**config.mk**
```make
export PLATFORM = ihp-sg13g2
export DESIGN_NAME = pipe_stage_hs_reg
export DESIGN_NICKNAME = d
export VERILOG_FILES = /design/src/rtl/pipe_stage_hs_reg.sv
export SDC_FILE = /design/constraint.sdc
export NUM_CORES = 1
export LEC_CHECK = 0
export BUFFER_PORTS_ARGS = -buffer_cell sg13g2_buf_4
export CAP_MARGIN = 10
export CELL_PAD_IN_SITES_DETAIL_PLACEMENT = 0
export CELL_PAD_IN_SITES_GLOBAL_PLACEMENT = 1
export CORE_ASPECT_RATIO = 1.25
export CORE_UTILIZATION = 50
export DETAILED_ROUTE_END_ITERATION = 6
export GPL_ROUTABILITY_DRIVEN = 0
export PLACE_DENSITY = 0.95
export SLEW_MARGIN = 40
export SYNTH_ARGS = -nofsm -noshare
export SYNTH_HDL_FRONTEND = slang
export SYNTH_SLANG_ARGS = --single-unit
export TNS_END_PERCENT = 50
```
**constraint.sdc**
```tcl
create_clock -name clk -period 2.55 [get_ports clk]
set_clock_uncertainty 0.1 [all_clocks]
set_input_delay 0.1275 -clock clk [delete_from_list [all_inputs] [get_ports clk]]
set_output_delay 0.1275 -clock clk [all_outputs]
set_load 0.1 [all_outputs]
```
**src/rtl/pipe_stage_hs_reg.sv**
```systemverilog
// EX/MEM pipeline register with valid/ready handshake, 2-entry skid buffer and flush.
// Optional back-pressure counter enabled by defining PIPE_STAGE_STALL_CNT_EN.
module pipe_stage_hs_reg #(
    parameter int DATA_W = 64,
    parameter int RD_W   = 4,
    parameter int WEN_W  = 2,
    parameter int CNT_W  = 32
) (
    input  logic              clk,
    input  logic              rst,
    input  logic              flush,
    input  logic              in_valid,
    output logic              in_ready,
    input  logic [WEN_W-1:0]  wEnMem_in,
    input  logic [WEN_W-1:0]  wEnReg_in,
    input  logic [RD_W-1:0]   rd_in,
    input  logic              memoryMuxSel_in,
    input  logic              readModeMem_in,
    input  logic [DATA_W-1:0] aluRes_in,
    input  logic [DATA_W-1:0] regData2_in,
    output logic              out_valid,
    input  logic              out_ready,
    output logic [WEN_W-1:0]  wEnMem_out,
    output logic [WEN_W-1:0]  wEnReg_out,
    output logic [RD_W-1:0]   rd_out,
    output logic              memoryMuxSel_out,
    output logic              readModeMem_out,
    output logic [DATA_W-1:0] aluRes_out,
    output logic [DATA_W-1:0] regData2_out
`ifdef PIPE_STAGE_STALL_CNT_EN
    ,
    output logic [CNT_W-1:0]  stall_cnt
`endif
);

    typedef struct packed {
        logic [WEN_W-1:0]  wen_mem;
        logic [WEN_W-1:0]  wen_reg;
        logic [RD_W-1:0]   rd;
        logic              mem_mux_sel;
        logic              read_mode_mem;
        logic [DATA_W-1:0] alu_res;
        logic [DATA_W-1:0] reg_data2;
    } entry_t;

    entry_t in_e;
    entry_t main_q, main_d;
    entry_t skid_q, skid_d;
    logic   main_vld_q, main_vld_d;
    logic   skid_vld_q, skid_vld_d;
    logic   in_ready_q, in_ready_d;
    logic   accept, pop;

    assign in_e = '{wen_mem:       wEnMem_in,
                    wen_reg:       wEnReg_in,
                    rd:            rd_in,
                    mem_mux_sel:   memoryMuxSel_in,
                    read_mode_mem: readModeMem_in,
                    alu_res:       aluRes_in,
                    reg_data2:     regData2_in};

    assign accept = in_valid & in_ready_q;
    assign pop    = main_vld_q & out_ready;

    always_comb begin
        main_d     = main_q;
        skid_d     = skid_q;
        main_vld_d = main_vld_q;
        skid_vld_d = skid_vld_q;
        if (flush) begin
            // Payload is kept so rd/aluRes/regData2 keep showing the last entry.
            main_vld_d = 1'b0;
            skid_vld_d = 1'b0;
        end else begin
            case ({main_vld_q, skid_vld_q})
                2'b00: begin
                    if (accept) begin
                        main_d     = in_e;
                        main_vld_d = 1'b1;
                    end
                end
                2'b10: begin
                    if (accept && pop) begin
                        main_d = in_e;
                    end else if (pop) begin
                        main_vld_d = 1'b0;
                    end else if (accept) begin
                        skid_d     = in_e;
                        skid_vld_d = 1'b1;
                    end
                end
                2'b11: begin
                    if (pop) begin
                        main_d     = skid_q;
                        skid_vld_d = 1'b0;
                    end
                end
                default: begin
                    // {0,1} cannot be reached; fall back to EMPTY.
                    main_vld_d = 1'b0;
                    skid_vld_d = 1'b0;
                end
            endcase
        end
        in_ready_d = ~skid_vld_d;
    end

    // in_ready resets low and rises on the first edge after reset release.
    always_ff @(posedge clk or negedge rst) begin
        if (!rst) begin
            main_q     <= '0;
            skid_q     <= '0;
            main_vld_q <= 1'b0;
            skid_vld_q <= 1'b0;
            in_ready_q <= 1'b0;
        end else begin
            main_q     <= main_d;
            skid_q     <= skid_d;
            main_vld_q <= main_vld_d;
            skid_vld_q <= skid_vld_d;
            in_ready_q <= in_ready_d;
        end
    end

    assign in_ready         = in_ready_q;
    assign out_valid        = main_vld_q;
    assign wEnMem_out       = main_vld_q ? main_q.wen_mem : '0;
    assign wEnReg_out       = main_vld_q ? main_q.wen_reg : '0;
    assign memoryMuxSel_out = main_vld_q & main_q.mem_mux_sel;
    assign readModeMem_out  = main_vld_q & main_q.read_mode_mem;
    assign rd_out           = main_q.rd;
    assign aluRes_out       = main_q.alu_res;
    assign regData2_out     = main_q.reg_data2;

`ifdef PIPE_STAGE_STALL_CNT_EN
    logic [CNT_W-1:0] stall_cnt_q, stall_cnt_d;

    always_comb begin
        stall_cnt_d = stall_cnt_q;
        if (main_vld_q && !out_ready && !(&stall_cnt_q)) begin
            stall_cnt_d = stall_cnt_q + 1'b1;
        end
    end

    // Only reset clears the counter; flush leaves it alone.
    always_ff @(posedge clk or negedge rst) begin
        if (!rst) begin
            stall_cnt_q <= '0;
        end else begin
            stall_cnt_q <= stall_cnt_d;
        end
    end

    assign stall_cnt = stall_cnt_q;
`else
    localparam int cnt_w_unused = CNT_W;
`endif

endmodule
```
# Yosys cells after proc, flatten, opt, wreduce, memory -nomap -nowiden

Index checks and enable logic that the tools add are counted.

Register bits after elaboration: 279
Bits in latches: 0
Memory bits (writable): 0
Bits in read-only memories: 0
Input port bits: 143
Output and inout bits: 140
Logic and storage cells: 57
Memories: 0

$add $sub $neg: 0
Multipliers: 0
Divide/modulo/power cells: 0
Order comparisons: 0
Equal/unequal tests: 9
Shifts and indexed selects: 0
Multiplexer cells: 17
Bitwise operators: 8
Reduce and logical (&&, ||, !) cells: 6

Operator list:

| kind                 | count |
|---|---|
| $mux W138            | 3 |
| $pmux W138 S3        | 1 |
| $reduce_and A5 Y1    | 2 |
| $mux W1              | 9 |
| $ne A3 B3 Y1 const B | 3 |
| $ne A2 B2 Y1 const B | 4 |
| $pmux W1 S3          | 2 |
| $and A1 B1 Y1        | 4 |
| $eq A2 B2 Y1 const B | 2 |
| $mux W2              | 2 |
| $not A1 Y1           | 4 |
| $reduce_and A4 Y1    | 1 |
| $reduce_bool A3 Y1   | 1 |
| $logic_not A2 Y1     | 1 |
| $logic_and A1 B1 Y1  | 1 |

# Logic depth before layout (Yosys ltp)

Gate-level depths: netlist (run 1).

Word-level depth: 7
Depth in mapped cells: 6
Mapped depth without buffers: 3

# Least setup slack after synthesis (run 1)

OpenSTA, ideal clock, no wires.

Kind: reg2reg
From: register main_vld_q, in the netlist out_valid
To: register skid_q[112] (netlist bit)
Library setup time: 122 ps
Data arrival time: 1313 ps
Data required time: 2328 ps
Slack: 1015 ps
Stages on the path, launching flop included: 7
Buffers on the path: 3
Clock period less this slack: 1535 ps
Path through: dfrbpq_1 -> buf_8 -> nand2b_2 -> nor4_2 -> buf_2 -> buf_8 -> mux2_1

Word-level cells in the longest chain between the ends: 4
Elaborated cells on any way between the ends: 6
Classes of those cells: eq/ne (1); bitwise (3); reduce/logical (2)

RTL lines:

| item                            | RTL line | RTL |
|---|---|---|
| start, declared                 | 49       | `logic main_vld_q, main_vld_d;` |
| start signal, assigned          | 119      | `main_vld_q <= main_vld_d;` |
| $and A1 B1 Y1                   | 63       | `assign pop = main_vld_q & out_ready;` |
| $logic_and A1 B1 Y1             | 83       | `if (accept && pop) begin` |
| $not A1 Y1 (no line)            | n/a      |  |
| $reduce_and A5 Y1 (no line) (*) | n/a      |  |
| end signal, assigned            | 118      | `skid_q <= skid_d;` |
| end, declared                   | 48       | `entry_t skid_q, skid_d;` |

Every way passes the cells marked *; elsewhere a longest branch is shown, timed or not.
A chain may end at the register's enable or synchronous reset.

# Final worst setup path (run 1)

From: register main_vld_q, in the netlist out_valid
To: register skid_q[116] (netlist bit)

The elaborated chain is that of the path after synthesis.

==> metrics.md, run 1 <==
| Metric | Value |
|---|---|
| Status | complete, no violations |
| # Post-CTS Setup Buffers | 0 |
| Max Cap Viol | 0 |
| CTS max path bufs | 3 |
| CP Capture Type | flip-flop |
| Die area | 62700 sq um |
| Antenna viol nets, final | 0 |
| Final Hold Vio Count | 0 |
| Routed vias/inst | around 6.1 |
| Final Cycle Share | 0.704 |
| Final-report max-slew violation count | 0 |
| Worst EP required | ~2600 ps |
| Worst-margin pin slew | around 520 ps |
| # rows | between 60 and 70 |
| Total grt overflow | 0 |
| CP Launch Type | flip-flop |
| Tmin final | between 1500 and 2000 ps |
| Pins over their fanout limit | 0 |
| Pwr Total | ~0.014 W |
| Later-pin clock latency in the skew report | ~300 ps |
| Drt total wl | 45400 um |
| Syn_area_per_cell | ~26 sq um |
| CTS H-tree depth | 3 |
| Number of well taps | 0 |
| Share of layout cells above drive strength 1 | 0.275 |
| Worst-path cell chain | nand2b_2, nor4_2, buf_8, buf_2, buf_1, mux2_1 |
| DP Wirelength | approximately 33000 um |
| Yosys cell types | 17 |
| First-pass GRT wire length | 69000 um |
| Synth Net Count | between 1000 and 1500 |
| Peak supply drop | ~0.007 V |
| Drt pass-1 iters | 4 |
| Yosys reg bits | between 200 and 300 |
| CTS Buf Count | 44 |
| Largest net degree at the start of global routing | 9 |
| Routed vias | around 7900 |
| Pleak | 1290 nW |
| Slowest CP cell | nor4_2 |
| Core area | approximately 46000 sq um |
| Vias in the first global route | between 8000 and 9000 |
| Crit-path max cell delay | between 400 and 500 ps |
| Root Buffer | buf_8 |
| Fmax | between 500 and 600 MHz |
| Antenna cells | 0 |
| Ys Warns | 1 |
| Die H | between 200 and 300 um |
| Area added between synthesis and finish | 32.9% |
| Min-delay worst type | input pin to flip-flop |
| Critical path class | flip-flop to flip-flop |
| Hold Slack | around 48 ps |
| Initial core utilization | 0.507 |
| Setup TNS | 0 ps |
| Initial DRC Count | ~370 |
| WL per Instance | around 35 um |
| Placed Instances | 1116 |
| Synth Cell Area | ~23000 sq um |
| Crit path DAT | 1870 ps |
| Proportion of synthesized chip area in sequential cells | 0.590 |
| Post-CTS sizing | 0 |
| Max_slew headroom | 0.794 |
| Fin cells | about 1300 |
| Final nets | roughly 1400 |
| CTS clock-pin slew for the worst setup and hold paths | 30 ps |
| Residual DRC | 0 |
| Post-Route Utilization | 0.674 |
| Gate Count Post-Synth | between 800 and 900 |
| Final setup vio count | 0 |
| RSZ-0062 raised after global routing | false |
| Clk sink count | ~280 |
| Total GRT Usage | 0.0951 |
| PortBufs | around 280 |
| Crit path max fanout | 8 |
| Initial antenna violation count | 0 |
| Pwr dens | 470 nW/um^2 |
| Chip width | approximately 230 um |
| CTS tree | done |
| Hold buffers post-CTS | 140 |
| I/O pin count | around 280 |
-- through the flow --
step | cell area [sq um] | setup WS (ps)
floorplan | 23200 | 1010
global placement | 26500 | 788
detailed placement | 26500 | 764
CTS | 30800 | 750
global route | 30800 | 606
finish | 30800 | 756
-- cell usage in the layout (no fill, tap or decap) --
| cell type | instances |
|---|---|
| a21oi_1 | 1 |
| a21oi_2 | 1 |
| and2_1 | 6 |
| buf_1 | 97 |
| buf_16 | 40 |
| buf_2 | 17 |
| buf_4 | 284 |
| buf_8 | 14 |
| dfrbpq_1 | 279 |
| dlygate4sd3_1 | 140 |
| inv_1 | 3 |
| mux2_1 | 414 |
| nand2_1 | 2 |
| nand2b_2 | 1 |
| nor2b_1 | 2 |
| nor4_2 | 2 |
| o21ai_1 | 1 |
| or2_1 | 1 |
| or3_1 | 1 |
-- sequential cells by signal, indices dropped and copies added, names as in the netlist --
| signal | count |
|---|---|
| in_ready | 1 |
| skid_vld_q | 1 |
| regData2_out | 64 |
| skid_q | 138 |
| aluRes_out | 64 |
| rd_out | 4 |
| main_q | 6 |
| out_valid | 1 |
-- cell type report --
class,instances,area (sq um)
Multi-Input combinational cell,432,7710
Fill cell,1770,14900
Clock buffer,49,2030
Timing Repair Buffer,543,7380
Sequential cell,279,13700
Clock inverter,1,5.44
Inverter,2,10.9
-- final timing paths --
path,from,end,slack (ps),depth (start not counted)
min in group asynchronous,rst,skid_q[53],130,2
worst min-delay path,in_valid,in_ready,50,3
worst max register to register,out_valid,skid_q[116],760,6
worst max-delay path,out_valid,skid_q[116],760,6
worst min register to register,skid_q[54],skid_q[54],210,1
max in group asynchronous,rst,regData2_out[11],1560,5
-- logic make-up (layout without fill, tap and decap cells) --
group                  after synthesis  after routing  share of synthesized area
AO/OA/AOI/OAI                        3              3                    0.00141
buffers and inverters              181            595                     0.0774
flip-flops                         279            279                      0.590
multiplexers                       414            414                      0.324
AND/OR/NAND/NOR                     15             15                    0.00720
-- Yosys cell counts --
library cell	count	area (sq um)
a21oi_1	1	9.07
a21oi_2	1	14.5
and2_1	6	54.4
buf_1	133	965
buf_2	16	145
buf_4	4	58.1
buf_8	26	613
dfrbpq_1	279	13700
inv_1	2	10.9
mux2_1	414	7510
nand2_1	2	14.5
nand2b_2	1	14.5
nor2b_1	2	18.1
nor4_2	2	43.5
o21ai_1	1	9.07
or2_1	1	9.07
or3_1	1	12.7
-- worst max-delay path, delay by kind of cell (launching register included) --
family	cells	cell delay, ps
mux	1	230
buf+inv	3	570
flops	1	250
simple gates	2	520
-- routing by layer --
| layer | global-route usage | routed length (um) | up-vias |
|---|---|---|---|
| Metal2 | 0.243 | 25000 | 3733 |
| Metal1 | - | - | 4068 |
| Metal5 | 0 | 5 | - |
| Metal4 | 0.000824 | 886 | 4 |
| Metal3 | 0.146 | 19500 | 102 |
-- power breakdown --
part / total (W) / switching, W / internal [W]
sequential: 0.00754 / 0.000373 / 0.00717
clock: 0.00381 / 0.00128 / 0.00253
combinational: 0.00314 / 0.00193 / 0.00121
total: 0.0145 / 0.00358 / 0.0109
Note: power is estimated with default switching activity, not from simulation.
==> run 2: changes to the inputs <==
--- a/config.mk
+++ b/config.mk
@@ -10,10 +10,10 @@
 export CELL_PAD_IN_SITES_DETAIL_PLACEMENT = 0
 export CELL_PAD_IN_SITES_GLOBAL_PLACEMENT = 1
 export CORE_ASPECT_RATIO = 1.25
-export CORE_UTILIZATION = 50
+export CORE_UTILIZATION = 47
 export DETAILED_ROUTE_END_ITERATION = 6
 export GPL_ROUTABILITY_DRIVEN = 0
-export PLACE_DENSITY = 0.95
+export PLACE_DENSITY = 0.91
 export SLEW_MARGIN = 40
 export SYNTH_ARGS = -nofsm -noshare
 export SYNTH_HDL_FRONTEND = slang
==> constraint.sdc (replaced) <==
create_clock -name clk -period 1.8 [get_ports clk]
set_clock_uncertainty 0.1 [all_clocks]
set_input_delay 0.09 -clock clk [delete_from_list [all_inputs] [get_ports clk]]
set_output_delay 0.09 -clock clk [all_outputs]
set_load 0.1 [all_outputs]
==> run 2 against run 1 <==
  * Global-route usage decreased by 0.57 points
  * Total power increased by 41%
  * Largest cell class unchanged
  * Count of clock-buffer cells in the layout unchanged
==> metrics.md, run 2 (synthesis gave the netlist of run 1 again) <==
| Metric | Value |
|---|---|
| Status | complete, no violations |
| CTS Buf Count | 44 |
| Later-pin clock latency in the skew report | 300 ps |
| Tmin final | between 1500 and 2000 ps |
| Crit path max fanout | 8 |
| Core area | between 40000 and 50000 sq um |
| CP Capture Point | regData2_out[12] |
| RSZ-0062 raised after global routing | false |
| Worst reg2reg path depth | 6 |
| Sw Share | 0.246 |
| Hold Slack | 133 ps |
| Final Cycle Share | 0.842 |
| Pwr Total | about 0.020 W |
| Switching power | between 0.005 and 0.006 W |
| Worst EP required | around 1900 ps |
| Peak supply drop | 0.0142 V |
| Pins over their fanout limit | 0 |
| Hold Path Stages | 5 |
| Crit path DAT | about 1600 ps |
| Max_slew headroom | 0.889 |
| CTS clock-pin slew for the worst setup and hold paths | around 30 ps |
| Reg2reg setup slack | roughly 280 ps |
| Residual DRC | 0 |
| Reg2reg start | out_valid |
| Largest Register | skid_q |
| Final nets | about 1500 |
| Drt total wl | 45500 um |
| Antenna cells | 0 |
| Root Buffer | buf_8 |
| CP Capture Type | flip-flop |
| Routed vias | 7873 |
| Drt pass-1 iters | 4 |
| Final-report max-slew violation count | 0 |
| CTS max path bufs | 3 |
| Clk pwr share | 0.262 |
| Initial core utilization | 0.476 |
| Number of well taps | 0 |
| Die H | approximately 280 um |
| Setup TNS | 0 ps |
| # rows | between 60 and 70 |
| Area added between synthesis and finish | 33.7% |
| Gate power share | 0.217 |
| Chip width | 234 um |
| CTS H-tree depth | 3 |
| Worst flop-to-flop path endpoint | regData2_out[12] |
| DP Wirelength | 33400 um |
| Min-delay worst type | input pin to flip-flop |
| PortBufs | around 280 |
| FF+latch area | around 14000 sq um |
| I/O pin count | between 200 and 300 |
| WL per Instance | 34.4 um |
| Crit path launch | out_valid |
| Seq pwr share | 0.521 |
| Post-route setup slack | between 200 and 300 ps |
| Vias in the first global route | between 9000 and 10000 |
| Worst-margin pin slew | ~280 ps |
| Commonest non-fill, non-tap cell in the layout | mux2_1 |
| Critical path class | flip-flop to flip-flop |
| Pwr dens | between 600 and 700 nW/um^2 |
| Fmax | 660 MHz |
| Most frequent cells in the layout | 414 x mux2_1, 283 x buf_4, 279 x dfrbpq_1, 143 x dlygate4sd3_1, 107 x buf_1 |
| Routed vias/inst | a little under 6 |
| Clk sink count | about 280 |
| Multi-input logic area | 7710 sq um |
| Share of layout cells above drive strength 1 | 0.275 |
| Initial DRC Count | roughly 360 |
| Max Cap Viol | 0 |
| Pleak | between 1000 and 1500 nW |
| Fill count | between 2000 and 2500 |
| CP Launch Type | flip-flop |
| Initial antenna violation count | 0 |
| Pre-CTS WS | between 200 and 250 ps |
| Total GRT Usage | 0.0894 |
| Final Hold Vio Count | 0 |
| Final setup vio count | 0 |
| CTS tree | done |
| Number of flip-flops in the largest register | approximately 140 |
| Die area | around 66000 sq um |
| Antenna viol nets, final | 0 |
| Total grt overflow | 0 |
| # Post-CTS Setup Buffers | 0 |
| Largest net degree at the start of global routing | 9 |
| First-pass GRT wire length | slightly below 70000 um |
| Pint | ~0.015 W |
[run 2: cell count changes in the layout (fill, tap and decap cells not counted), sizes merged]
cell         previous run  this run
buf                   452       467
dlygate4sd3           140       143
[run 2: layer usage]
metal   track usage  up-vias  wire [um]
Metal4            0        0        672
Metal2        0.224     3709      24700
Metal5            0        -          0
Metal1            -     4104          -
Metal3        0.142       60      20100
[run 2: layout make-up]
class                      count  share of cell area
sequential                   279               0.441
multi-input combinational    432               0.249
timing repair buffer         561               0.244
clock buffer                  49              0.0654
inverter                       2            0.000351
clock inverter                 1            0.000176
[run 2: metrics by stage]
step | instances | utilization | instance area [sq um]
finish | 1324 | 0.636 | 31000
global route | 1324 | 0.636 | 31000
CTS | 1324 | 0.636 | 31000
detailed placement | 1131 | 0.546 | 26600
global placement | 1131 | 0.546 | 26600
floorplan | 892 | - | 23200
[run 2: worst min-delay path by stage]
stage | from | end | slack [ps]
final | out_ready | rd_out[3] | 130
after global routing | out_ready | rd_out[3] | 120
after CTS | out_ready | rd_out[3] | 110
after detailed placement | flush | out_valid | 140
after global placement | flush | out_valid | 140
after floorplan | flush | out_valid | 40
[run 2: power by group through the flow]
stage / Clock (W) / Combinational [W] / Sequential, W
4_1_cts: 0.00541 / 0.00445 / 0.0107
5_1_grt: 0.00564 / 0.00462 / 0.0108
6_report: 0.00537 / 0.00445 / 0.0107
3_5_place_dp: 0 / 0.00424 / 0.0107
2_1_floorplan: 0 / 0.00329 / 0.0105
3_3_place_gp: 0 / 0.00419 / 0.0107
[run 2: critical path, stage by stage (launching register included)]
cell and delay, ps:
dfrbpq_1 210, nor2b_1 100, nor4_2 190, buf_2 200, buf_1 150, buf_1 230
mux2_1 210
[run 2: what timing repair did]
| action | in CTS | in global routing |
|---|---|---|
| hold buffers | 143 | 0 |
| resized for setup | 0 | 0 |
| hold endpoints to repair | 280 | 0 |
==> run 3: changes to the inputs <==
==> constraint.sdc (replaced) <==
create_clock -name clk -period 1.5 [get_ports clk]
set_clock_uncertainty 0.1 [all_clocks]
set_input_delay 0.075 -clock clk [delete_from_list [all_inputs] [get_ports clk]]
set_output_delay 0.075 -clock clk [all_outputs]
set_load 0.1 [all_outputs]
==> run 3 against run 2 <==
  * Count of clock-buffer cells in the layout did not move
  * Sequential share of layout area fell by 0.24 points
  * Sequential cell count did not move
  * Total power rose by 21%
  * Global-route usage rose by 0.43 points
  * Routed wire length rose by 4.8%
  * Register-to-register slack got worse by 190 ps
  * First-iteration DRC count fell by 1.1%
  * Setup slack got worse by 200 ps
  * Critical endpoint is now main_q[128]
  * Largest cell class unchanged
==> metrics.md, run 3 (synthesis gave the netlist of run 1 again) <==
| Metric | Value |
|---|---|
| Wire length on Metal4 | approximately 760 um |
| Residual DRC | 0 |
| Crit path max fanout | 7 |
| Fin cells | roughly 1300 |
| Die area | roughly 66000 sq um |
| Total GRT Usage | 0.0937 |
| Core area | slightly below 50000 sq um |
| Clk sink count | roughly 280 |
| Max_slew headroom | 0.880 |
| PortBufs | between 200 and 300 |
| Largest net degree at the start of global routing | 9 |
| First-pass GRT wire length | roughly 70000 um |
| Worst-margin pin slew | 300 ps |
| Pwr dens | ~800 nW/um^2 |
| WL per Instance | around 36 um |
| Most frequent cells in the layout | 414 x mux2_1, 292 x buf_4, 276 x dfrbpq_1, 142 x dlygate4sd3_1, 85 x buf_1 |
| Antenna cells | 0 |
| Number of flip-flops in the largest register | between 100 and 150 |
| Initial DRC Count | 360 |
| Clk pwr share | 0.264 |
| CTS Buf Count | 44 |
| Crit path DAT | around 1500 ps |
| Area added between synthesis and finish | 34.5% |
| Pwr Total | 0.0247 W |
| Pins over their fanout limit | 0 |
| Critical path class | input pin to flip-flop |
| Placed Instances | 1127 |
| CTS H-tree depth | 3 |
| I/O pin count | between 200 and 300 |
| Pint | 0.0186 W |
| Drt pass-1 iters | 4 |
| CTS tree | done |
| Drt total wl | roughly 48000 um |
| CTS clock-pin slew for the worst setup and hold paths | about 30 ps |
| Final Hold Vio Count | 0 |
| Switching power | between 0.006 and 0.007 W |
| Sw Share | 0.249 |
| Worst EP required | about 1600 ps |
| Share of layout cells above drive strength 1 | 0.293 |
| Routed vias/inst | between 6 and 7 |
| Seq pwr share | 0.519 |
| Antenna viol nets, final | 0 |
| Status | complete, no violations |
| Routed vias | a little under 8000 |
| Min-delay worst type | input pin to asynchronous set/reset pin |
| Final-report max-slew violation count | 0 |
| CTS max path bufs | 3 |
| CP Capture Type | flip-flop |
| Metal2 WL | 26400 um |
| Fmax | 704 MHz |
| Largest Register | skid_q |
| Die H | roughly 280 um |
| Hold Slack | 63.4 ps |
| RSZ-0062 raised after global routing | false |
| Initial core utilization | 0.476 |
| Max Cap Viol | 0 |
| CP Launch Type | input pin |
| Post-Route Utilization | 0.640 |
| Metal3 wire length | between 20000 and 25000 um |
| Final nets | between 1000 and 1500 |
| Final Cycle Share | 0.946 |
| Chip width | about 230 um |
| Later-pin clock latency in the skew report | approximately 300 ps |
| Tmin final | 1420 ps |
| Gate power share | 0.217 |
| Final setup vio count | 0 |
| Pleak | about 1500 nW |
| Total grt overflow | 0 |
| Vias in the first global route | approximately 9000 |
| Root Buffer | buf_8 |
| Commonest non-fill, non-tap cell in the layout | mux2_1 |
| DP Wirelength | 33600 um |
| Peak supply drop | ~0.016 V |
| Initial antenna violation count | 0 |
| # rows | 65 |
| Number of well taps | 0 |
| Worst reg2reg path depth | 7 |
==> run 3: power by group through the flow <==
stage | Sequential (W) | Combinational (W) | Clock (W)
floorplan | 0.0126 | 0.00395 | 0
global placement | 0.0128 | 0.00504 | 0
detailed placement | 0.0129 | 0.00511 | 0
CTS | 0.0128 | 0.00536 | 0.00653
global route | 0.0130 | 0.00558 | 0.00685
finish | 0.0128 | 0.00538 | 0.00652
==> run 3: metal layers <==
| layer | share of wire | track usage |
|---|---|---|
| Metal2 | 0.55 | 0.239 |
| Metal3 | 0.43 | 0.143 |
| Metal4 | 0.016 | 0.00183 |
| Metal5 | 0 | 0 |
==> run 3: worst paths after layout <==
path                       slack [ps]        start                to
max                                80     in_valid       main_q[128]
min                                60          rst    aluRes_out[25]
max reg2reg                        90    out_valid       main_q[128]
min reg2reg                       210  skid_q[115]       skid_q[115]
max in group asynchronous         730          rst  regData2_out[62]
min in group clk                  130    out_ready  regData2_out[40]
==> run 3: worst max-delay path: stages <==
cell           delay (ps)
dlygate4sd3_1         350
buf_4                 100
a21oi_2                70
nor4_2                230
buf_1                 140
buf_8                 100
buf_2                 100
buf_2                 140
mux2_1                190
==> run 3: timing repair <==
item,4_1_cts,5_1_grt
pin swaps,0,2
setup buffers,0,3
hold buffers,142,0
setup endpoints to repair,8,42
endpoints found under the hold margin,277,0
gates resized for setup,1,4
==> run 3: metrics by stage <==
stage	setup TNS (ps)	setup WS (ps)	instance area (sq um)
after CTS	0	11.5	31100
after global routing	0	8.25	31200
after detailed placement	-550	-71.6	26800
after floorplan	0	27.4	23200
final	0	80.3	31200
after global placement	0	86.6	26800
==> run 3: final cells by class <==
| class | instances | area, sq um |
|---|---|---|
| fillers | 1994 | 17500 |
| flip-flops and latches | 279 | 13700 |
| repair buffers | 559 | 7740 |
| multi-input cells | 432 | 7710 |
| clock buffers | 49 | 2030 |
| inverters | 2 | 10.9 |
| clock inverters | 1 | 5.44 |
